This design was run with a modified .lib file in place of the original IHP SG13G2 PDK's. Gate delays, capacitances and power were changed (see the excerpt below), so these are not the results of the original IHP SG13G2. The PDK's .lef, .gds and wire RC files are unchanged.

File: config.mk
export PLATFORM = ihp-sg13g2
export DESIGN_NAME = hsv_core_flush_sequencer
export DESIGN_NICKNAME = d
export VERILOG_FILES = /design/src/rtl/hsv_core_flush_sequencer.sv
export SDC_FILE = /design/constraint.sdc
export NUM_CORES = 1
export LEC_CHECK = 0
export BUFFER_PORTS_ARGS = -buffer_cell sg13g2_buf_2
export CORE_MARGIN = 24
export CORE_UTILIZATION = 45
export DETAILED_ROUTE_END_ITERATION = 16
export LIB_FILES = /design/modified/sg13g2_stdcell_typ_1p20V_25C.lib
export PLACE_DENSITY = 0.76
export SKIP_CTS_REPAIR_TIMING = 1
export SYNTH_ARGS = -nofsm -noshare
export SYNTH_HDL_FRONTEND = slang
export SYNTH_SLANG_ARGS = --single-unit
File: constraint.sdc
create_clock -name clk_core -period 1.8 [get_ports clk_core]
set_clock_uncertainty 0.2 [all_clocks]
set_input_delay 0.36 -clock clk_core [delete_from_list [all_inputs] [get_ports clk_core]]
set_output_delay 0.36 -clock clk_core [all_outputs]
set_load 0.01 [all_outputs]
File: src/rtl/hsv_core_flush_sequencer.sv
// Flush sequencer: broadcasts a pipeline flush, waits for drain (or timeout),
// issues one PC redirect to fetch, then holds ack until the request is released.
module hsv_core_flush_sequencer #(
  parameter int NUM_STAGES       = 4,
  parameter int MIN_DRAIN_CYCLES = 1,
  parameter int TIMEOUT_CYCLES   = 256
) (
  input  logic                  clk_core,
  input  logic                  rst_core_n,
  input  logic                  flush_req,
  input  logic [31:0]           flush_target,
  output logic                  flush_ack,
  output logic [NUM_STAGES-1:0] stage_flush,
  input  logic [NUM_STAGES-1:0] stage_idle,
  output logic                  fetch_redirect_valid,
  input  logic                  fetch_redirect_ready,
  output logic [31:0]           fetch_redirect_pc,
  output logic                  flush_timeout
);

  localparam int CW = $clog2(TIMEOUT_CYCLES + 1);
  localparam logic [CW-1:0] MIN_C = CW'(MIN_DRAIN_CYCLES);
  localparam logic [CW-1:0] TO_C  = CW'(TIMEOUT_CYCLES);
  localparam logic [CW-1:0] ONE_C = CW'(1);

  typedef enum logic [1:0] {
    ST_IDLE,
    ST_DRAIN,
    ST_REDIRECT,
    ST_ACK
  } state_t;

  state_t                  r_state;
  state_t                  w_state_nxt;
  logic [CW-1:0]           r_drain_cnt;
  logic [CW-1:0]           w_cnt_nxt;
  logic                    w_timeout_set;
  logic                    w_latch_pc;
  logic                    w_all_idle;
  logic [NUM_STAGES-1:0]   r_stage_flush;
  logic                    r_valid;
  logic                    r_ack;
  logic [31:0]             r_pc;
  logic                    r_timeout;

  assign w_all_idle = &stage_idle;
  // The counter reads 1 only on the first DRAIN cycle, which is when the target is valid.
  assign w_latch_pc = (r_state == ST_DRAIN) && (r_drain_cnt == ONE_C);

  // NOTE: every output of a combinational block gets a default first so no path infers a latch.
  always_comb begin
    w_state_nxt   = r_state;
    w_timeout_set = 1'b0;
    case (r_state)
      ST_IDLE: begin
        if (flush_req) w_state_nxt = ST_DRAIN;
      end
      ST_DRAIN: begin
        if ((r_drain_cnt >= MIN_C) && w_all_idle) begin
          w_state_nxt = ST_REDIRECT;
        end else if (r_drain_cnt == TO_C) begin
          w_state_nxt   = ST_REDIRECT;
          w_timeout_set = 1'b1;
        end
      end
      ST_REDIRECT: begin
        if (fetch_redirect_ready) w_state_nxt = ST_ACK;
      end
      ST_ACK: begin
        if (!flush_req) w_state_nxt = ST_IDLE;
      end
      default: w_state_nxt = ST_IDLE;
    endcase
  end

  always_comb begin
    w_cnt_nxt = r_drain_cnt;
    if (w_state_nxt == ST_IDLE) begin
      w_cnt_nxt = '0;
    end else if (r_state == ST_IDLE) begin
      w_cnt_nxt = ONE_C;
    end else if ((r_state == ST_DRAIN) && (r_drain_cnt != TO_C)) begin
      w_cnt_nxt = r_drain_cnt + ONE_C;
    end
  end

  // NOTE: sequential state uses non-blocking assignments so all registers update together.
  always_ff @(posedge clk_core or negedge rst_core_n) begin
    if (!rst_core_n) begin
      r_state       <= ST_IDLE;
      r_drain_cnt   <= '0;
      r_stage_flush <= '0;
      r_valid       <= 1'b0;
      r_ack         <= 1'b0;
      r_pc          <= '0;
      r_timeout     <= 1'b0;
    end else begin
      r_state       <= w_state_nxt;
      r_drain_cnt   <= w_cnt_nxt;
      // Outputs decode the next state so they are registered yet track the state exactly.
      r_stage_flush <= {NUM_STAGES{w_state_nxt != ST_IDLE}};
      r_valid       <= (w_state_nxt == ST_REDIRECT);
      r_ack         <= (w_state_nxt == ST_ACK);
      if (w_latch_pc)    r_pc      <= flush_target;
      if (w_timeout_set) r_timeout <= 1'b1;
    end
  end

  assign stage_flush          = r_stage_flush;
  assign fetch_redirect_valid = r_valid;
  assign fetch_redirect_pc    = r_pc;
  assign flush_ack            = r_ack;
  assign flush_timeout        = r_timeout;

endmodule

File: ihp-sg13g2_excerpts/config.mk
# From ihp-sg13g2/config.mk (excerpt)
# The design's config.mk overrides what is set with ?=.
export DONT_USE_CELLS += \
sg13g2_lgcp_1 \
sg13g2_sighold \
sg13g2_slgcp_1 \
sg13g2_dfrbp_2
export IO_PLACER_V ?= Metal2
export IO_PLACER_H ?= Metal3
export CORE_MARGIN ?= 17.5
export PLACE_DENSITY ?= 0.65
export MIN_ROUTING_LAYER    ?= Metal2
export MAX_ROUTING_LAYER    ?= Metal5
File: ihp-sg13g2_excerpts/tech.lef
# From ihp-sg13g2/lef/sg13g2_tech.lef (excerpt)
LAYER Metal1
  TYPE ROUTING ;
  DIRECTION HORIZONTAL ;
  PITCH 0.42 ;
  WIDTH 0.16 ;
END Metal1
LAYER Metal2
  TYPE ROUTING ;
  DIRECTION VERTICAL ;
  PITCH 0.48 ;
  WIDTH 0.20 ;
END Metal2
LAYER Metal3
  TYPE ROUTING ;
  DIRECTION HORIZONTAL ;
  PITCH 0.42 ;
  WIDTH 0.20 ;
END Metal3
LAYER Metal4
  TYPE ROUTING ;
  DIRECTION VERTICAL ;
  PITCH 0.48 ;
  WIDTH 0.20 ;
END Metal4
LAYER Metal5
  TYPE ROUTING ;
  DIRECTION HORIZONTAL ;
  PITCH 0.42 ;
  WIDTH 0.20 ;
END Metal5
# From ihp-sg13g2/lef/sg13g2_stdcell.lef (excerpt)
SITE CoreSite
  CLASS CORE ;
  SIZE 0.48 BY 3.78 ;
END CoreSite
File: ihp-sg13g2_excerpts/setRC.tcl
# From ihp-sg13g2/setRC.tcl (excerpt)
# kohm/um and pF/um, for estimates until the routed wires are extracted.
set_layer_rc -layer Metal2 -resistance 2.53519E-03 -capacitance 1.69121E-04
set_layer_rc -layer Metal3 -resistance 1.54329E-03 -capacitance 1.82832E-04
set_layer_rc -layer Metal4 -resistance 6.31424E-04 -capacitance 1.66454E-04
set_layer_rc -layer Metal5 -resistance 6.84051E-04 -capacitance 8.57431E-05
set_wire_rc -signal -resistance 2.07259E-03 -capacitance 1.73072E-04
set_wire_rc -clock -resistance 2.48603E-03 -capacitance 1.44812E-04
File: ihp-sg13g2_excerpts/modified/cells.lib
/* Modified .lib (not the original IHP SG13G2 values) */
/* An excerpt, not the whole library; the values are the modified ones that the flow read. It holds,
   for a selection of cell families, the type with the most instances after synthesis of the first
   run. It also covers part of the worst setup path after synthesis of the first run. Some of that
   path's arcs have their delay table, with only the index points near the path's slews and loads.
   Where several tables fit an arc's edges, the slowest sets its delay; tables that set no delay on
   this path are left out. Further tables are examples, with their first few index points only.
   Other cells, attributes and tables are omitted. */
/* /design/modified/sg13g2_stdcell_typ_1p20V_25C.lib (modified) */
library (sg13g2_stdcell_typ_1p20V_25C) {
  delay_model : table_lookup;
  capacitive_load_unit (1,pf);
  leakage_power_unit : "1pW";
  time_unit : "1ns";
  voltage_unit : "1V";
  nom_voltage : 1.2;
  power_lut_template (POWER_7x7ds1) {
    variable_1 : input_transition_time;
    variable_2 : total_output_net_capacitance;
  }
  lu_table_template (TIMING_DELAY_7x7ds1) {
    variable_1 : input_net_transition;
    variable_2 : total_output_net_capacitance;
  }
  power_lut_template (passive_POWER_7x1ds1) {
    variable_1 : input_transition_time;
  }
  cell (sg13g2_a21oi_1) {
    area : 9.072;
    cell_leakage_power : 59.528;
    pin (Y) {
      direction : "output";
      function : "!((A1*A2)+B1)";
      timing () {
        related_pin : "A1";
        timing_sense : negative_unate;
        timing_type : combinational;
        cell_rise (TIMING_DELAY_7x7ds1) {
          index_1 ("0.0186, 0.0966");
          index_2 ("0.001, 0.0234");
          values ( \
            "0.0450338, 0.171555", \
            "0.0697419, 0.202716" \
          );
        }
      }
    }
    pin (A1) {
      direction : "input";
      capacitance : 0.00295364;
    }
    pin (A2) {
      direction : "input";
      capacitance : 0.0029885;
    }
    pin (B1) {
      direction : "input";
      capacitance : 0.00282072;
    }
  }
  cell (sg13g2_and2_1) {
    area : 9.072;
    cell_leakage_power : 110.088;
    pin (X) {
      direction : "output";
      function : "(A*B)";
      timing () {
        related_pin : "A";
        timing_sense : positive_unate;
        timing_type : combinational;
        cell_rise (TIMING_DELAY_7x7ds1) {
          index_1 ("0.0186, 0.0966");
          index_2 ("0.001, 0.0234");
          values ( \
            "0.102098, 0.208026", \
            "0.15167, 0.259097" \
          );
        }
      }
    }
    pin (A) {
      direction : "input";
      capacitance : 0.00216118;
    }
    pin (B) {
      direction : "input";
      capacitance : 0.0021557;
    }
  }
  cell (sg13g2_buf_1) {
    area : 7.2576;
    cell_leakage_power : 83.8409;
    pin (X) {
      direction : "output";
      function : "A";
    }
    pin (A) {
      direction : "input";
      capacitance : 0.00235393;
    }
  }
  cell (sg13g2_buf_8) {
    area : 23.5872;
    pin (X) {
      direction : "output";
      function : "A";
      timing () {
        related_pin : "A";
        timing_sense : positive_unate;
        timing_type : combinational;
        cell_rise (TIMING_DELAY_7x7ds1) {
          index_1 ("0.0966, 0.174, 0.3294");
          index_2 ("0.001, 0.1872");
          values ( \
            "0.0861842, 0.154279", \
            "0.108814, 0.178716", \
            "0.141536, 0.215544" \
          );
        }
      }
    }
    pin (A) {
      direction : "input";
      capacitance : 0.00890841;
    }
  }
  cell (sg13g2_dfrbpq_1) {
    area : 48.9888;
    cell_leakage_power : 275.679;
    pin (Q) {
      direction : "output";
      function : "IQ";
      timing () {
        related_pin : "CLK";
        timing_sense : non_unate;
        timing_type : rising_edge;
        cell_rise (TIMING_DELAY_7x7ds1) {
          index_1 ("0.0186, 0.0966, 0.174");
          index_2 ("0.001, 0.0234");
          values ( \
            "0.209458, 0.296885", \
            "0.259803, 0.348001", \
            "0.2942, 0.382235" \
          );
        }
      }
    }
    pin (CLK) {
      direction : "input";
      capacitance : 0.0025758;
      internal_power () {
        rise_power (passive_POWER_7x1ds1) {
          index_1 ("0.0186, 0.0966");
          values ( \
            "0.00839557, 0.00810198" \
          );
        }
      }
    }
    pin (D) {
      direction : "input";
      capacitance : 0.00132025;
    }
    pin (RESET_B) {
      direction : "input";
      capacitance : 0.00473059;
    }
    ff (IQ,IQN) {
      clear : "RESET_B'";
      clocked_on : "CLK";
      next_state : "D";
    }
  }
  cell (sg13g2_inv_1) {
    area : 5.4432;
    cell_leakage_power : 54.8128;
    pin (Y) {
      direction : "output";
      function : "!(A)";
      timing () {
        related_pin : "A";
        timing_sense : negative_unate;
        timing_type : combinational;
        cell_rise (TIMING_DELAY_7x7ds1) {
          index_1 ("0.0186, 0.0966, 0.174");
          index_2 ("0.001, 0.0234, 0.039");
          values ( \
            "0.0187139, 0.0772562, 0.116605", \
            "0.0362484, 0.115915, 0.156831", \
            "0.045008, 0.146537, 0.192226" \
          );
        }
      }
    }
    pin (A) {
      direction : "input";
      capacitance : 0.00306817;
    }
  }
  cell (sg13g2_mux2_1) {
    area : 18.144;
    cell_leakage_power : 246.339;
    pin (X) {
      direction : "output";
      function : "(!S*A0)+(S*A1)";
      timing () {
        related_pin : "S";
        timing_sense : negative_unate;
        timing_type : combinational;
        when : "(A0 * !A1)";
        cell_fall (TIMING_DELAY_7x7ds1) {
          index_1 ("0.0186, 0.0966, 0.174");
          index_2 ("0.001, 0.0234, 0.039");
          values ( \
            "0.191278, 0.282464, 0.332319", \
            "0.237349, 0.328436, 0.378459", \
            "0.266707, 0.357631, 0.40786" \
          );
        }
      }
      internal_power () {
        related_pin : "S";
        rise_power (POWER_7x7ds1) {
          index_1 ("0.0186, 0.0966");
          index_2 ("0.001, 0.0234");
          values ( \
            "0.00816909, 0.00851163", \
            "0.00808689, 0.00841206" \
          );
        }
      }
    }
    pin (A0) {
      direction : "input";
      capacitance : 0.00230786;
    }
    pin (A1) {
      direction : "input";
      capacitance : 0.00239423;
    }
    pin (S) {
      direction : "input";
      capacitance : 0.00419176;
    }
  }
  cell (sg13g2_nand2_1) {
    area : 7.2576;
    cell_leakage_power : 60.9342;
    pin (Y) {
      direction : "output";
      function : "!(A*B)";
    }
    pin (A) {
      direction : "input";
      capacitance : 0.00236646;
    }
    pin (B) {
      direction : "input";
      capacitance : 0.00244206;
    }
  }
  cell (sg13g2_nand2_2) {
    area : 10.8864;
    pin (Y) {
      direction : "output";
      function : "!(A*B)";
      timing () {
        related_pin : "B";
        timing_sense : negative_unate;
        timing_type : combinational;
        cell_fall (TIMING_DELAY_7x7ds1) {
          index_1 ("0.0966, 0.174");
          index_2 ("0.001, 0.0468");
          values ( \
            "0.0711208, 0.21099", \
            "0.0877006, 0.250112" \
          );
        }
      }
    }
    pin (A) {
      direction : "input";
      capacitance : 0.00458513;
    }
    pin (B) {
      direction : "input";
      capacitance : 0.00468477;
    }
  }
  cell (sg13g2_nor2_1) {
    area : 7.2576;
    cell_leakage_power : 70.485;
    pin (Y) {
      direction : "output";
      function : "!(A+B)";
    }
    pin (A) {
      direction : "input";
      capacitance : 0.00282783;
    }
    pin (B) {
      direction : "input";
      capacitance : 0.00271473;
    }
  }
  cell (sg13g2_nor2b_1) {
    area : 9.072;
    pin (Y) {
      direction : "output";
      function : "!(A+!B_N)";
      timing () {
        related_pin : "B_N";
        timing_sense : positive_unate;
        timing_type : combinational;
        cell_rise (TIMING_DELAY_7x7ds1) {
          index_1 ("0.0966, 0.174");
          index_2 ("0.001, 0.0234");
          values ( \
            "0.126515, 0.284382", \
            "0.152387, 0.310471" \
          );
        }
      }
    }
    pin (A) {
      direction : "input";
      capacitance : 0.00271884;
    }
    pin (B_N) {
      direction : "input";
      capacitance : 0.00210731;
    }
  }
  cell (sg13g2_nor3_2) {
    area : 16.3296;
    pin (Y) {
      direction : "output";
      function : "!(A+B+C)";
      timing () {
        related_pin : "C";
        timing_sense : negative_unate;
        timing_type : combinational;
        cell_rise (TIMING_DELAY_7x7ds1) {
          index_1 ("0.0186, 0.0966");
          index_2 ("0.001, 0.0468");
          values ( \
            "0.0555575, 0.304231", \
            "0.0834329, 0.339407" \
          );
        }
      }
    }
    pin (A) {
      direction : "input";
      capacitance : 0.00535651;
    }
    pin (B) {
      direction : "input";
      capacitance : 0.00534917;
    }
    pin (C) {
      direction : "input";
      capacitance : 0.00518182;
    }
  }
  cell (sg13g2_o21ai_1) {
    area : 9.072;
    cell_leakage_power : 77.2504;
    pin (Y) {
      direction : "output";
      function : "!((A1+A2)*B1)";
      timing () {
        related_pin : "A1";
        timing_sense : negative_unate;
        timing_type : combinational;
        cell_rise (TIMING_DELAY_7x7ds1) {
          index_1 ("0.0186, 0.0966");
          index_2 ("0.001, 0.0234, 0.039");
          values ( \
            "0.100931, 0.337677, 0.499786", \
            "0.143976, 0.386608, 0.549145" \
          );
        }
      }
      internal_power () {
        related_pin : "B1";
        rise_power (POWER_7x7ds1) {
          index_1 ("0.0186, 0.0966, 0.174");
          index_2 ("0.001, 0.0234, 0.039");
          values ( \
            "0.00224398, 0.00292447, 0.00291437", \
            "0.00204077, 0.00261173, 0.00266336", \
            "0.00223724, 0.00242005, 0.00260073" \
          );
        }
      }
    }
    pin (A1) {
      direction : "input";
      capacitance : 0.00246123;
    }
    pin (A2) {
      direction : "input";
      capacitance : 0.00243864;
    }
    pin (B1) {
      direction : "input";
      capacitance : 0.00234303;
    }
  }
  cell (sg13g2_or3_1) {
    area : 12.7008;
    cell_leakage_power : 68.2769;
    pin (X) {
      direction : "output";
      function : "(A+B+C)";
      timing () {
        related_pin : "A";
        timing_sense : positive_unate;
        timing_type : combinational;
        cell_rise (TIMING_DELAY_7x7ds1) {
          index_1 ("0.0186, 0.0966, 0.174");
          index_2 ("0.001, 0.0234");
          values ( \
            "0.0574552, 0.117655", \
            "0.0938434, 0.154395", \
            "0.118583, 0.180106" \
          );
        }
      }
    }
    pin (A) {
      direction : "input";
      capacitance : 0.0018419;
    }
    pin (B) {
      direction : "input";
      capacitance : 0.00179462;
    }
    pin (C) {
      direction : "input";
      capacitance : 0.00170619;
    }
  }
  cell (sg13g2_xnor2_1) {
    area : 14.5152;
    cell_leakage_power : 179.186;
    pin (Y) {
      direction : "output";
      function : "!(A^B)";
      timing () {
        related_pin : "A";
        timing_sense : non_unate;
        timing_type : combinational;
        cell_rise (TIMING_DELAY_7x7ds1) {
          index_1 ("0.0186, 0.0966, 0.174");
          index_2 ("0.001, 0.0234");
          values ( \
            "0.0826821, 0.283351", \
            "0.124545, 0.332246", \
            "0.150552, 0.374478" \
          );
        }
      }
    }
    pin (A) {
      direction : "input";
      capacitance : 0.00505961;
    }
    pin (B) {
      direction : "input";
      capacitance : 0.00457948;
    }
  }
}
Results with the modified .lib:
* Use of the excerpt's cells after synthesis of the first run
** Cells by type
- dfrbpq_1 :: count 47, total area 2302.5 sq um
- mux2_1 :: count 33, total area 598.8 sq um
- o21ai_1 :: count 11, total area 99.8 sq um
- nand2_1 :: count 8, total area 58.1 sq um
- a21oi_1 :: count 6, total area 54.4 sq um
- buf_1 :: count 5, total area 36.3 sq um
- or3_1 :: count 4, total area 50.8 sq um
- buf_8 :: count 3, total area 70.8 sq um
- nor2_1 :: count 3, total area 21.8 sq um
- inv_1 :: count 3, total area 16.3 sq um
- nor3_2 :: count 2, total area 32.7 sq um
- xnor2_1 :: count 2, total area 29.0 sq um
- nand2_2 :: count 2, total area 21.8 sq um
- and2_1 :: count 2, total area 18.1 sq um
- nor2b_1 :: count 2, total area 18.1 sq um
- other types (11) :: count 20, total area 248.5 sq um
- total :: count 153, total area 3677.7 sq um

* Slew, load and delay along the worst setup path after synthesis of the first run
Ideal clock, no wire load.
** Launch
- Path kind :: flip-flop to flip-flop
- Launch clock arrival :: 0.0000 ns
** Arc by arc
- dfrbpq_1 :: pins CLK->Q, edges rise->rise, slew at the input 0.0000 ns, fanout 8, output load 0.0222 pF, arc delay 0.2802 ns, output arrival 0.2802 ns
- nor2b_1 :: pins B_N->Y, edges rise->rise, slew at the input 0.1323 ns, fanout 4, output load 0.0128 pF, arc delay 0.2219 ns, output arrival 0.5022 ns
- nand2_2 :: pins B->Y, edges rise->fall, slew at the input 0.1505 ns, fanout 2, output load 0.0073 pF, arc delay 0.1042 ns, output arrival 0.6063 ns
- nor3_2 :: pins C->Y, edges fall->rise, slew at the input 0.0689 ns, fanout 5, output load 0.0356 pF, arc delay 0.2651 ns, output arrival 0.8714 ns
- buf_8 :: pins A->X, edges rise->rise, slew at the input 0.3071 ns, fanout 10, output load 0.0423 pF, arc delay 0.1531 ns, output arrival 1.0245 ns
- mux2_1 :: pins S->X, edges rise->fall, slew at the input 0.0428 ns, fanout 1, output load 0.0013 pF, arc delay 0.2069 ns, output arrival 1.2314 ns
** At the end point
- Arrival :: 1.2314 ns
- Data required time :: 1.4310 ns
- Setup slack :: 0.1996 ns

Results with the modified .lib:
==> results of run 1 <==
[through the flow]
stage	total power [mW]	hold slack [ps]	setup WS, ps	instance area [µm²]	utilization, %
after global placement	2.71	161	164	4440	56.6
final	3.05	159	125	4580	58.4
after detailed placement	2.73	163	116	4440	56.6
after floorplan	2.32	179	200	3680	-
after global routing	3.24	154	3.52	4580	58.4
after CTS	3.08	155	105	4580	58.4
[cell families (layout without fill, tap and decap cells)]
kind of cell / after synthesis / in the layout / share of synthesized area, %
AOI/OAI and AO/OA: 20 / 20 / 5.13
xor gates and xnor gates: 2 / 2 / 0.789
buffers and inverters: 11 / 110 / 3.35
DFF: 47 / 47 / 62.6
muxes: 35 / 35 / 17.4
and+or+nand+nor: 38 / 38 / 10.8
[Yosys cell counts, types with 3 or more instances]
cell / n
sg13g2_a21oi_1: 6
sg13g2_buf_1: 5
sg13g2_buf_8: 3
sg13g2_dfrbpq_1: 47
sg13g2_inv_1: 3
sg13g2_mux2_1: 33
sg13g2_nand2_1: 8
sg13g2_nand3_1: 3
sg13g2_nand3b_1: 4
sg13g2_nor2_1: 3
sg13g2_o21ai_1: 11
sg13g2_or3_1: 4
[worst max path at each step]
| stage | start | end | slack (ps) | depth (start not counted) |
|---|---|---|---|---|
| finish | r_drain_cnt[7] | fetch_redirect_pc[4] | 130 | 6 |
| global route | r_drain_cnt[7] | fetch_redirect_pc[0] | 4 | 6 |
| CTS | r_drain_cnt[2] | fetch_redirect_pc[4] | 110 | 6 |
| detailed placement | r_drain_cnt[2] | fetch_redirect_pc[31] | 120 | 6 |
| global placement | r_drain_cnt[2] | fetch_redirect_pc[31] | 160 | 6 |
| floorplan | r_state[0] | fetch_redirect_pc[0] | 200 | 5 |
[registers in the layout (all words and copies together) (netlist names)]
name / flops
fetch_redirect_pc: 32
r_drain_cnt: 9
r_state: 2
fetch_redirect_valid: 1
flush_ack: 1
flush_timeout: 1
stage_flush: 1
[where the power goes]
group / switching, mW / total, mW / internal [mW]
clock network: 0.201 / 0.347 / 0.146
logic: 0.452 / 1.02 / 0.572
registers: 0.148 / 1.67 / 1.53
[metal layers]
metal   share of wire (%)  vias up  wire, µm  GRT usage [%]
Metal3                 47        8      3440           8.87
Metal5                  0        -         0              0
Metal1                  -      779         -              -
Metal4               0.55        0        40              0
Metal2                 52      662      3770           12.5
[layout make-up]
cell class / instances / area [µm²] / area share [%]
Inverter: 3 / 16.3 / 0.356
Sequential cell: 47 / 2300 / 50.3
Clock buffer: 10 / 140 / 3.05
Multi-Input combinational cell: 95 / 1250 / 27.3
Timing Repair Buffer: 97 / 871 / 19.0
==> flow_summary.html, run 1 <==
<table>
<tr><th>Metric</th><th>Value</th></tr>
<tr><th colspan="2">Setup path</th></tr>
<tr><td>Cell with the largest stage delay on the worst path</td><td>sg13g2_dfrbpq_1</td></tr>
<tr><td>R2r endpoint</td><td>fetch_redirect_pc[4]</td></tr>
<tr><td>Beginning of the worst register-to-register path</td><td>r_drain_cnt[7]</td></tr>
<tr><td>Peak per-stage delay on the critical path</td><td>270 ps</td></tr>
<tr><td>Type of the worst setup path</td><td>register to register</td></tr>
<tr><td>Critical path startpoint category</td><td>register</td></tr>
<tr><td>Register-to-register path setup slack</td><td>130 ps</td></tr>
<tr><td>Crit path buf inv count</td><td>2</td></tr>
<tr><td>Required time of the critical path</td><td>1640 ps</td></tr>
<tr><td>Critical-path cell list</td><td>nor4_2 -&gt; nand2_2 -&gt; nor3_2 -&gt; buf_8 -&gt; buf_1 -&gt; mux2_1</td></tr>
<tr><td>Kind of cell with the highest combined delay on the critical path</td><td>simple AND/OR/NAND/NOR gates</td></tr>
<tr><td>CP Data Arrival Time</td><td>1520 ps</td></tr>
<tr><td>Endpoint kind of the worst setup timing path</td><td>register</td></tr>
<tr><td>Top fanout value on the critical path</td><td>6</td></tr>
<tr><td>Worst r2r path cells</td><td>6</td></tr>
<tr><th colspan="2">Synth</th></tr>
<tr><td>Synth area leaders</td><td>sg13g2_dfrbpq_1, sg13g2_mux2_1, sg13g2_o21ai_1</td></tr>
<tr><td>Synth Net Count</td><td>193</td></tr>
<tr><td>Area share of the largest cell type after synthesis</td><td>62.6%</td></tr>
<tr><td>Synth warn</td><td>1</td></tr>
<tr><td>Biggest area consumer among synthesized cells</td><td>sg13g2_dfrbpq_1</td></tr>
<tr><td>Sequential fraction of the synthesis area</td><td>62.6%</td></tr>
<tr><td>Main synth FF type</td><td>sg13g2_dfrbpq_1</td></tr>
<tr><td>Flip-flop and latch count after synthesis</td><td>47</td></tr>
<tr><td>Cell variety after synth</td><td>26</td></tr>
<tr><td>Mean area per synthesized cell</td><td>24.0 µm²</td></tr>
<tr><td>Post-synth design cell area</td><td>3680 µm²</td></tr>
<tr><td>Cells after synthesis</td><td>153</td></tr>
<tr><th colspan="2">Global route</th></tr>
<tr><td>Antenna violations before repair</td><td>0</td></tr>
<tr><td>Largest net degree at the start of global routing</td><td>9</td></tr>
<tr><td>Overall routing resource usage</td><td>5.26%</td></tr>
<tr><td>Number of global-route vias before repair</td><td>1577</td></tr>
<tr><td>Global route overflow</td><td>0</td></tr>
<tr><td>Wire length of the first global-routing pass</td><td>10.9 mm</td></tr>
<tr><th colspan="2">STA</th></tr>
<tr><td>Tightest Pin Transition</td><td>492 ps</td></tr>
<tr><td>Total Negative Setup Slacks</td><td>0 ps</td></tr>
<tr><td>Period minus WS final</td><td>1670 ps</td></tr>
<tr><td>Pins Over Slew Limit</td><td>0</td></tr>
<tr><td># setup viols final</td><td>0</td></tr>
<tr><td>Peak clock frequency supported by timing</td><td>597 MHz</td></tr>
<tr><td>Number of max-fanout violations in the final report</td><td>0</td></tr>
<tr><td>Final period util</td><td>93.0%</td></tr>
<tr><td>Unrepaired setup endpoints after global routing</td><td>false</td></tr>
<tr><td>Max_slew headroom</td><td>80.4%</td></tr>
<tr><td>Final hold violation count</td><td>0</td></tr>
<tr><th colspan="2">Pwr</th></tr>
<tr><td>Power per cell area</td><td>665 nW/µm²</td></tr>
<tr><td>Static Leakage</td><td>191 nW</td></tr>
<tr><td>Worst VDD drop</td><td>5.25 mV</td></tr>
<tr><th colspan="2">Drt</th></tr>
<tr><td>Antenna Nets Post-Route</td><td>0</td></tr>
<tr><td>1st-pass router iterations</td><td>4</td></tr>
<tr><td>Total detailed-routing wirelength</td><td>7.25 mm</td></tr>
<tr><td>Post-detailed-route DRC marker count</td><td>0</td></tr>
<tr><td>Wirelength per Cell</td><td>28.8 µm</td></tr>
<tr><td>DR vias</td><td>1449</td></tr>
<tr><td>Detailed router's first-iteration violation count</td><td>68</td></tr>
<tr><td>Routed vias/inst</td><td>5.75</td></tr>
<tr><th colspan="2">Place</th></tr>
<tr><td>Post-placement cell count</td><td>242</td></tr>
<tr><td>RD Place Congestion</td><td>0.582</td></tr>
<tr><td>Final HPWL DP</td><td>6.12 mm</td></tr>
<tr><td>Number of I/O port buffers</td><td>78</td></tr>
<tr><th colspan="2">Floorplan</th></tr>
<tr><td>Tapcell count</td><td>0</td></tr>
<tr><td>Die ar.</td><td>19200 µm²</td></tr>
<tr><td>Total number of placement rows</td><td>23</td></tr>
<tr><td>Chip Width</td><td>138 µm</td></tr>
<tr><td>Y dimension of the die</td><td>138 µm</td></tr>
<tr><td>I/O pin count</td><td>79</td></tr>
<tr><td>Initial standard-cell utilization of the core</td><td>46.9%</td></tr>
<tr><td>Standard cell core area</td><td>7850 µm²</td></tr>
<tr><th colspan="2">Cells and area</th></tr>
<tr><td>Post-route insts no fill</td><td>252</td></tr>
<tr><td>Net count reported at finish</td><td>293</td></tr>
<tr><td>Most common library cell in the layout ignoring fill and taps</td><td>sg13g2_buf_2</td></tr>
<tr><td>Most frequent cells in the layout</td><td>sg13g2_buf_2, sg13g2_dfrbpq_1, sg13g2_mux2_1</td></tr>
<tr><td>Count of antenna diodes in the layout</td><td>0</td></tr>
<tr><td>Number of filler instances in the final layout</td><td>418</td></tr>
<tr><td>Area delta synth-&gt;final</td><td>24.6%</td></tr>
<tr><td>Ratio of cells with drive above 1 in the final layout</td><td>38.9%</td></tr>
<tr><th colspan="2">CTS</th></tr>
<tr><td>Root Driver</td><td>sg13g2_buf_4</td></tr>
<tr><td>Clock buffer count from CTS</td><td>9</td></tr>
<tr><td>Clock tree from TritonCTS</td><td>built</td></tr>
<tr><td>Source-to-sink clock delay at the later pin of the worst-skew pair</td><td>200 ps</td></tr>
<tr><td>Clock transition at path regs</td><td>40 ps</td></tr>
<tr><td>Number of sinks handled by clock tree synthesis</td><td>47</td></tr>
<tr><td>H-tree depth reported by CTS</td><td>3</td></tr>
<tr><td>Number of buffers between clock root and the deepest sink</td><td>2</td></tr>
<tr><th colspan="2">Hold path</th></tr>
<tr><td>Hold Startpoint</td><td>fetch_redirect_ready</td></tr>
<tr><td>Hold Path Class</td><td>primary input to register</td></tr>
<tr><td>Worst hold stages</td><td>2</td></tr>
<tr><td>Worst-case hold path end point</td><td>fetch_redirect_valid</td></tr>
<tr><th colspan="2">Run</th></tr>
<tr><td>Reported max-cap violation count</td><td>0</td></tr>
<tr><th colspan="2">Outcome</th></tr>
<tr><td>Result of the run</td><td>complete, no violations</td></tr>
</table>
Note: power is estimated with default switching activity, not from simulation.
==> inputs of run 2 (changes only) <==
Settings changed: BUFFER_PORTS_ARGS -buffer_cell sg13g2_buf_2 to -buffer_cell sg13g2_buf_4, CORE_UTILIZATION 45 to 50, PLACE_DENSITY 0.76 to 0.83.
Results with the modified .lib:
==> flow_summary.html, run 2 (synthesis gave the netlist of run 1 again) <==
<table>
<tr><th>Metric</th><th>Value</th></tr>
<tr><th colspan="2">Cells and area</th></tr>
<tr><td>Most frequent cells in the layout</td><td>sg13g2_buf_4, sg13g2_dfrbpq_1, sg13g2_mux2_1 (was sg13g2_buf_2, sg13g2_dfrbpq_1, sg13g2_mux2_1)</td></tr>
<tr><td>Area delta synth-&gt;final</td><td>36.2% (was 24.6%)</td></tr>
<tr><td>Post-route insts no fill</td><td>255 (was 252)</td></tr>
<tr><td>Ratio of cells with drive above 1 in the final layout</td><td>38.4% (was 38.9%)</td></tr>
<tr><td>Largest register FFs</td><td>32 (unchanged)</td></tr>
<tr><td>Count of antenna diodes in the layout</td><td>0 (unchanged)</td></tr>
<tr><td>Net count reported at finish</td><td>296 (was 293)</td></tr>
<tr><td>Most common library cell in the layout ignoring fill and taps</td><td>sg13g2_buf_4 (was sg13g2_buf_2)</td></tr>
<tr><th colspan="2">CTS</th></tr>
<tr><td>Number of buffers between clock root and the deepest sink</td><td>2 (unchanged)</td></tr>
<tr><td>Source-to-sink clock delay at the later pin of the worst-skew pair</td><td>200 ps (about the same)</td></tr>
<tr><td>Clock tree from TritonCTS</td><td>built (unchanged)</td></tr>
<tr><td>Root Driver</td><td>sg13g2_buf_4 (unchanged)</td></tr>
<tr><td>Clock transition at path regs</td><td>40 ps (about the same)</td></tr>
<tr><td>Number of sinks handled by clock tree synthesis</td><td>47 (unchanged)</td></tr>
<tr><td>H-tree depth reported by CTS</td><td>3 (unchanged)</td></tr>
<tr><td>Clock buffer count from CTS</td><td>9 (unchanged)</td></tr>
<tr><th colspan="2">Setup path</th></tr>
<tr><td>Required time of the critical path</td><td>1640 ps (about the same)</td></tr>
<tr><td>R2r endpoint</td><td>fetch_redirect_pc[26] (was fetch_redirect_pc[4])</td></tr>
<tr><td>Peak per-stage delay on the critical path</td><td>300 ps (was 270 ps)</td></tr>
<tr><td>Critical path startpoint category</td><td>register (unchanged)</td></tr>
<tr><td>Register-to-register path setup slack</td><td>180 ps (was 130 ps)</td></tr>
<tr><td>Endpoint kind of the worst setup timing path</td><td>register (unchanged)</td></tr>
<tr><td>Type of the worst setup path</td><td>register to register (unchanged)</td></tr>
<tr><td>Cell with the largest stage delay on the worst path</td><td>sg13g2_dfrbpq_1 (unchanged)</td></tr>
<tr><td>Critical-path cell list</td><td>nor4_2 -&gt; nand2_2 -&gt; nor3_2 -&gt; buf_2 -&gt; buf_1 -&gt; mux2_1 (was nor4_2 -&gt; nand2_2 -&gt; nor3_2 -&gt; buf_8 -&gt; buf_1 -&gt; mux2_1)</td></tr>
<tr><td>Worst r2r path cells</td><td>6 (unchanged)</td></tr>
<tr><td>Top fanout value on the critical path</td><td>7 (was 6)</td></tr>
<tr><td>CP Data Arrival Time</td><td>1470 ps (was 1520 ps)</td></tr>
<tr><td>Beginning of the worst register-to-register path</td><td>r_drain_cnt[2] (was r_drain_cnt[7])</td></tr>
<tr><th colspan="2">Place</th></tr>
<tr><td>Final HPWL DP</td><td>6.37 mm (was 6.12 mm)</td></tr>
<tr><td>Post-placement cell count</td><td>242 (unchanged)</td></tr>
<tr><td>RD Place Congestion</td><td>0.583 (was 0.582)</td></tr>
<tr><td>Number of I/O port buffers</td><td>78 (unchanged)</td></tr>
<tr><th colspan="2">Pwr</th></tr>
<tr><td>Static Leakage</td><td>135 nW (was 191 nW)</td></tr>
<tr><td>Worst VDD drop</td><td>2.91 mV (was 5.25 mV)</td></tr>
<tr><td>Power per cell area</td><td>641 nW/µm² (was 665 nW/µm²)</td></tr>
<tr><th colspan="2">Floorplan</th></tr>
<tr><td>Total number of placement rows</td><td>22 (was 23)</td></tr>
<tr><td>Standard cell core area</td><td>7110 µm² (was 7850 µm²)</td></tr>
<tr><td>Initial standard-cell utilization of the core</td><td>51.8% (was 46.9%)</td></tr>
<tr><td>Die ar.</td><td>17900 µm² (was 19200 µm²)</td></tr>
<tr><td>Y dimension of the die</td><td>134 µm (was 138 µm)</td></tr>
<tr><td>Tapcell count</td><td>0 (unchanged)</td></tr>
<tr><td>Chip Width</td><td>134 µm (was 138 µm)</td></tr>
<tr><td>I/O pin count</td><td>79 (unchanged)</td></tr>
<tr><th colspan="2">Global route</th></tr>
<tr><td>Global route overflow</td><td>0 (unchanged)</td></tr>
<tr><td>Number of global-route vias before repair</td><td>1551 (was 1577)</td></tr>
<tr><td>Wire length of the first global-routing pass</td><td>11.1 mm (was 10.9 mm)</td></tr>
<tr><td>Overall routing resource usage</td><td>5.81% (was 5.26%)</td></tr>
<tr><td>Largest net degree at the start of global routing</td><td>9 (unchanged)</td></tr>
<tr><td>Antenna violations before repair</td><td>0 (unchanged)</td></tr>
<tr><th colspan="2">Drt</th></tr>
<tr><td>1st-pass router iterations</td><td>4 (unchanged)</td></tr>
<tr><td>Detailed-routed wire length on Metal3</td><td>3.47 mm (was 3.44 mm)</td></tr>
<tr><td>Wire length on Metal4</td><td>94 µm (was 40 µm)</td></tr>
<tr><td>Wirelength per Cell</td><td>29.5 µm (was 28.8 µm)</td></tr>
<tr><td>Wire length on Metal2</td><td>3.97 mm (was 3.77 mm)</td></tr>
<tr><td>Post-detailed-route DRC marker count</td><td>0 (unchanged)</td></tr>
<tr><td>DR vias</td><td>1465 (was 1449)</td></tr>
<tr><td>Detailed router's first-iteration violation count</td><td>93 (was 68)</td></tr>
<tr><td>Routed vias/inst</td><td>5.75 (about the same)</td></tr>
<tr><td>Total detailed-routing wirelength</td><td>7.53 mm (was 7.25 mm)</td></tr>
<tr><td>Antenna Nets Post-Route</td><td>0 (unchanged)</td></tr>
<tr><th colspan="2">STA</th></tr>
<tr><td>Final period util</td><td>90.3% (was 93.0%)</td></tr>
<tr><td>Max_slew headroom</td><td>81.0% (was 80.4%)</td></tr>
<tr><td>Final hold violation count</td><td>0 (unchanged)</td></tr>
<tr><td>Number of max-fanout violations in the final report</td><td>0 (unchanged)</td></tr>
<tr><td>Pins Over Slew Limit</td><td>0 (unchanged)</td></tr>
<tr><td>Total Negative Setup Slacks</td><td>0 ps (unchanged)</td></tr>
<tr><td>Tightest Pin Transition</td><td>477 ps (was 492 ps)</td></tr>
<tr><td># setup viols final</td><td>0 (unchanged)</td></tr>
<tr><td>Unrepaired setup endpoints after global routing</td><td>false (unchanged)</td></tr>
<tr><td>Peak clock frequency supported by timing</td><td>616 MHz (was 597 MHz)</td></tr>
<tr><td>Period minus WS final</td><td>1620 ps (was 1670 ps)</td></tr>
<tr><th colspan="2">Hold path</th></tr>
<tr><td>Hold Startpoint</td><td>fetch_redirect_ready (unchanged)</td></tr>
<tr><td>Hold Path Class</td><td>primary input to register (unchanged)</td></tr>
<tr><td>Worst hold stages</td><td>2 (unchanged)</td></tr>
<tr><td>Worst-case hold path end point</td><td>fetch_redirect_valid (unchanged)</td></tr>
<tr><th colspan="2">Outcome</th></tr>
<tr><td>Result of the run</td><td>complete, no violations (unchanged)</td></tr>
<tr><th colspan="2">Run</th></tr>
<tr><td>Reported max-cap violation count</td><td>0 (unchanged)</td></tr>
</table>
run 2: changes by cell type in the layout (fill, tap and decap cells not counted):
| cell | delta |
|---|---|
| sg13g2_buf_1 | +3 |
| sg13g2_buf_2 | -76 |
| sg13g2_buf_4 | +77 |
| sg13g2_buf_8 | -1 |
run 2: how the worst max path moves through the flow:
stage	startpoint	slack, ps	endpoint
finish	r_drain_cnt[2]	180	fetch_redirect_pc[26]
global route	r_drain_cnt[2]	50	fetch_redirect_pc[26]
CTS	r_drain_cnt[2]	50	fetch_redirect_pc[26]
detailed placement	r_drain_cnt[2]	70	fetch_redirect_pc[26]
global placement	r_drain_cnt[2]	160	fetch_redirect_pc[20]
floorplan	r_state[0]	200	fetch_redirect_pc[0]
run 2: final cells by class:
class | instances | area, µm²
inverter | 3 | 16.3
multi-input combinational | 95 | 1250
fill | 323 | 2100
sequential | 47 | 2300
clock buffer | 10 | 140
timing repair buffer | 100 | 1300
run 2: metrics by stage:
step           utilization [%]  cell area (µm²)  hold WS [ps]  worst slack [ps]  power [mW]
2_1_floorplan                -             3680           179               200        2.32
3_3_place_gp              68.2             4840           162               162        2.84
3_5_place_dp              68.2             4840           167              65.5        2.88
4_1_cts                   70.1             4980           142              50.4        3.24
5_1_grt                   70.5             5010           150              51.5        3.41
6_report                  70.5             5010           153               175        3.21
run 2: worst max-delay path, delay by kind of cell, from the launching register on:
| family | cells | cell delay [ps] |
|---|---|---|
| flip-flops | 1 | 300 |
| multiplexers | 1 | 260 |
| AND/OR/NAND/NOR | 3 | 440 |
| buffers and inverters | 2 | 260 |
run 2: power by group:
group	switching, mW	total (mW)	internal (mW)
Clock	0.200	0.345	0.146
Sequential	0.162	1.69	1.53
Combinational	0.478	1.18	0.700
run 2: routing by layer:
layer / track usage [%] / part of all wire [%] / vias to the layer above
Metal1: - / - / 786
Metal2: 14.5 / 53 / 654
Metal3: 9.29 / 46 / 25
Metal4: 0 / 1.2 / 0
Metal5: 0 / 0 / -
==> inputs of run 3 (changes only) <==
--- a/config.mk
+++ b/config.mk
@@ -13,2 +13,3 @@
 export PLACE_DENSITY = 0.83
+export SETUP_SLACK_MARGIN = 0.5
 export SKIP_CTS_REPAIR_TIMING = 1
==> constraint.sdc (replaced) <==
create_clock -name clk_core -period 1.8 [get_ports clk_core]
set_clock_uncertainty 0.2 [all_clocks]
set_input_delay 0.45 -clock clk_core [delete_from_list [all_inputs] [get_ports clk_core]]
set_output_delay 0.45 -clock clk_core [all_outputs]
set_load 0.01 [all_outputs]
Results with the modified .lib:
==> flow_summary.html, run 3 (synthesis gave the netlist of run 1 again) <==
<table>
<tr><th>Metric</th><th>Value</th></tr>
<tr><th colspan="2">Cells and area</th></tr>
<tr><td>Largest register FFs</td><td>32 (unchanged)</td></tr>
<tr><td>Ratio of cells with drive above 1 in the final layout</td><td>44.7% (was 38.4%)</td></tr>
<tr><td>Area of all placed cells without fillers</td><td>5280 µm² (was 5010 µm²)</td></tr>
<tr><td>Net count reported at finish</td><td>311 (was 296)</td></tr>
<tr><td>Post-route insts no fill</td><td>275 (was 255)</td></tr>
<tr><td>Most common library cell in the layout ignoring fill and taps</td><td>sg13g2_buf_4 (unchanged)</td></tr>
<tr><td>Area delta synth-&gt;final</td><td>43.6% (was 36.2%)</td></tr>
<tr><td>Count of antenna diodes in the layout</td><td>0 (unchanged)</td></tr>
<tr><td>Number of filler instances in the final layout</td><td>285 (was 323)</td></tr>
<tr><td>Most frequent cells in the layout</td><td>sg13g2_buf_4, sg13g2_dfrbpq_1, sg13g2_mux2_1 (unchanged)</td></tr>
<tr><th colspan="2">CTS</th></tr>
<tr><td>Number of buffers between clock root and the deepest sink</td><td>2 (unchanged)</td></tr>
<tr><td>Source-to-sink clock delay at the later pin of the worst-skew pair</td><td>210 ps (was 200 ps)</td></tr>
<tr><td>H-tree depth reported by CTS</td><td>3 (unchanged)</td></tr>
<tr><td>Root Driver</td><td>sg13g2_buf_4 (unchanged)</td></tr>
<tr><td>Clock buffer count from CTS</td><td>9 (unchanged)</td></tr>
<tr><td>Clock transition at path regs</td><td>40 ps (about the same)</td></tr>
<tr><td>Number of sinks handled by clock tree synthesis</td><td>47 (unchanged)</td></tr>
<tr><td>Clock tree from TritonCTS</td><td>built (unchanged)</td></tr>
<tr><th colspan="2">STA</th></tr>
<tr><td>Pins Over Slew Limit</td><td>0 (unchanged)</td></tr>
<tr><td>Period minus WS final</td><td>1580 ps (was 1620 ps)</td></tr>
<tr><td>Total Negative Setup Slacks</td><td>0 ps (unchanged)</td></tr>
<tr><td>Unrepaired setup endpoints after global routing</td><td>true (was false)</td></tr>
<tr><td>Number of max-fanout violations in the final report</td><td>0 (unchanged)</td></tr>
<tr><td>Final hold violation count</td><td>0 (unchanged)</td></tr>
<tr><td># setup viols final</td><td>0 (unchanged)</td></tr>
<tr><td>Final period util</td><td>87.7% (was 90.3%)</td></tr>
<tr><td>Max_slew headroom</td><td>91.9% (was 81.0%)</td></tr>
<tr><td>Peak clock frequency supported by timing</td><td>633 MHz (was 616 MHz)</td></tr>
<tr><td>Tightest Pin Transition</td><td>204 ps (was 477 ps)</td></tr>
<tr><th colspan="2">Place</th></tr>
<tr><td>Final HPWL DP</td><td>6.31 mm (was 6.37 mm)</td></tr>
<tr><td>RD Place Congestion</td><td>0.567 (was 0.583)</td></tr>
<tr><td>Post-DP Area</td><td>4840 µm² (about the same)</td></tr>
<tr><td>Post-placement cell count</td><td>239 (was 242)</td></tr>
<tr><td>Number of I/O port buffers</td><td>78 (unchanged)</td></tr>
<tr><th colspan="2">Floorplan</th></tr>
<tr><td>I/O pin count</td><td>79 (unchanged)</td></tr>
<tr><td>Total number of placement rows</td><td>22 (unchanged)</td></tr>
<tr><td>Initial standard-cell utilization of the core</td><td>51.8% (unchanged)</td></tr>
<tr><td>Y dimension of the die</td><td>134 µm (unchanged)</td></tr>
<tr><td>Chip Width</td><td>134 µm (unchanged)</td></tr>
<tr><td>Tapcell count</td><td>0 (unchanged)</td></tr>
<tr><td>Standard cell core area</td><td>7110 µm² (unchanged)</td></tr>
<tr><td>Die ar.</td><td>17900 µm² (unchanged)</td></tr>
<tr><th colspan="2">Global route</th></tr>
<tr><td>Largest net degree at the start of global routing</td><td>9 (unchanged)</td></tr>
<tr><td>Wire length of the first global-routing pass</td><td>11.1 mm (about the same)</td></tr>
<tr><td>Number of global-route vias before repair</td><td>1486 (was 1551)</td></tr>
<tr><td>Antenna violations before repair</td><td>0 (unchanged)</td></tr>
<tr><td>Overall routing resource usage</td><td>5.83% (was 5.81%)</td></tr>
<tr><td>Global route overflow</td><td>0 (unchanged)</td></tr>
<tr><th colspan="2">Pwr</th></tr>
<tr><td>Power per cell area</td><td>644 nW/µm² (was 641 nW/µm²)</td></tr>
<tr><td>Static Leakage</td><td>130 nW (was 135 nW)</td></tr>
<tr><td>Worst VDD drop</td><td>3.95 mV (was 2.91 mV)</td></tr>
<tr><th colspan="2">Setup path</th></tr>
<tr><td>Required time of the critical path</td><td>1650 ps (was 1640 ps)</td></tr>
<tr><td>Top fanout value on the critical path</td><td>6 (was 7)</td></tr>
<tr><td>Type of the worst setup path</td><td>register to register (unchanged)</td></tr>
<tr><td>Most common cell type on the critical path</td><td>sg13g2_buf_1</td></tr>
<tr><td>Critical path startpoint category</td><td>register (unchanged)</td></tr>
<tr><td>Peak per-stage delay on the critical path</td><td>260 ps (was 300 ps)</td></tr>
<tr><td>CP Data Arrival Time</td><td>1430 ps (was 1470 ps)</td></tr>
<tr><td>Cell with the largest stage delay on the worst path</td><td>sg13g2_dfrbpq_2 (was sg13g2_dfrbpq_1)</td></tr>
<tr><td>Endpoint kind of the worst setup timing path</td><td>register (unchanged)</td></tr>
<tr><td>Critical-path cell list</td><td>nor4_2 -&gt; nand2_2 -&gt; nor3_2 -&gt; buf_2 -&gt; buf_1 -&gt; buf_1 -&gt; mux2_1 (was nor4_2 -&gt; nand2_2 -&gt; nor3_2 -&gt; buf_2 -&gt; buf_1 -&gt; mux2_1)</td></tr>
<tr><th colspan="2">Drt</th></tr>
<tr><td>Antenna Nets Post-Route</td><td>0 (unchanged)</td></tr>
<tr><td>Detailed router's first-iteration violation count</td><td>106 (was 93)</td></tr>
<tr><td>Wirelength per Cell</td><td>29.4 µm (was 29.5 µm)</td></tr>
<tr><td>1st-pass router iterations</td><td>4 (unchanged)</td></tr>
<tr><td>Routed vias/inst</td><td>5.58 (was 5.75)</td></tr>
<tr><td>Total detailed-routing wirelength</td><td>8.08 mm (was 7.53 mm)</td></tr>
<tr><td>DR vias</td><td>1534 (was 1465)</td></tr>
<tr><td>Post-detailed-route DRC marker count</td><td>0 (unchanged)</td></tr>
<tr><th colspan="2">Outcome</th></tr>
<tr><td>Result of the run</td><td>complete, no violations (unchanged)</td></tr>
<tr><th colspan="2">Run</th></tr>
<tr><td>Reported max-cap violation count</td><td>0 (unchanged)</td></tr>
<tr><th colspan="2">Hold path</th></tr>
<tr><td>Hold Path Class</td><td>register to register (was primary input to register)</td></tr>
</table>
run 3: metal layers:
metal,vias to the layer above,global-route usage (%),part of all wire (%),wire length (µm)
Metal3,23,8.88,43,3490
Metal1,824,-,-,-
Metal4,0,0,1.0,84
Metal2,687,15.2,56,4510
Metal5,-,0,0,0
run 3: through the flow:
step                      hold WS (ps)  power, mW  utilization [%]  setup WS [ps]
after floorplan                    179       2.33                -            252
after global placement             173       2.85             68.1            166
after detailed placement           174       2.87             68.1            124
after CTS                          189       3.28             70.5           98.1
after global routing               220       3.58             74.3            142
final                              192       3.40             74.3            221
run 3: power by group:
group          switching, mW  total, mW  internal [mW]
sequential             0.162       1.70           1.53
combinational          0.526       1.31          0.785
clock                  0.225      0.394          0.169
run 3: critical path, delay by kind of cell (launching register included):
kind	cells	cell delay, ps
buffers and inverters	3	290
DFF	1	260
muxes	1	210
and+or+nand+nor	3	470
run 3: layout make-up:
| cell class | instances | area, µm² | area share, % |
|---|---|---|---|
| repair buffers | 115 | 1490 | 28.1 |
| multi-input cells | 95 | 1280 | 24.3 |
| inverters | 3 | 16.3 | 0.309 |
| clock buffers | 15 | 176 | 3.33 |
| flip-flops and latches | 47 | 2320 | 44.0 |
run 3: final timing paths:
kind	from	cells after the start	to	slack (ps)
max in group asynchronous	rst_core_n	3	fetch_redirect_pc[27]	750
worst min-delay path	flush_timeout	1	flush_timeout	190
min in group asynchronous	rst_core_n	1	fetch_redirect_pc[7]	270
worst max-delay path	r_drain_cnt[2]	7	fetch_redirect_pc[23]	220
worst max register to register	r_drain_cnt[2]	7	fetch_redirect_pc[23]	220
worst min register to register	flush_timeout	1	flush_timeout	190
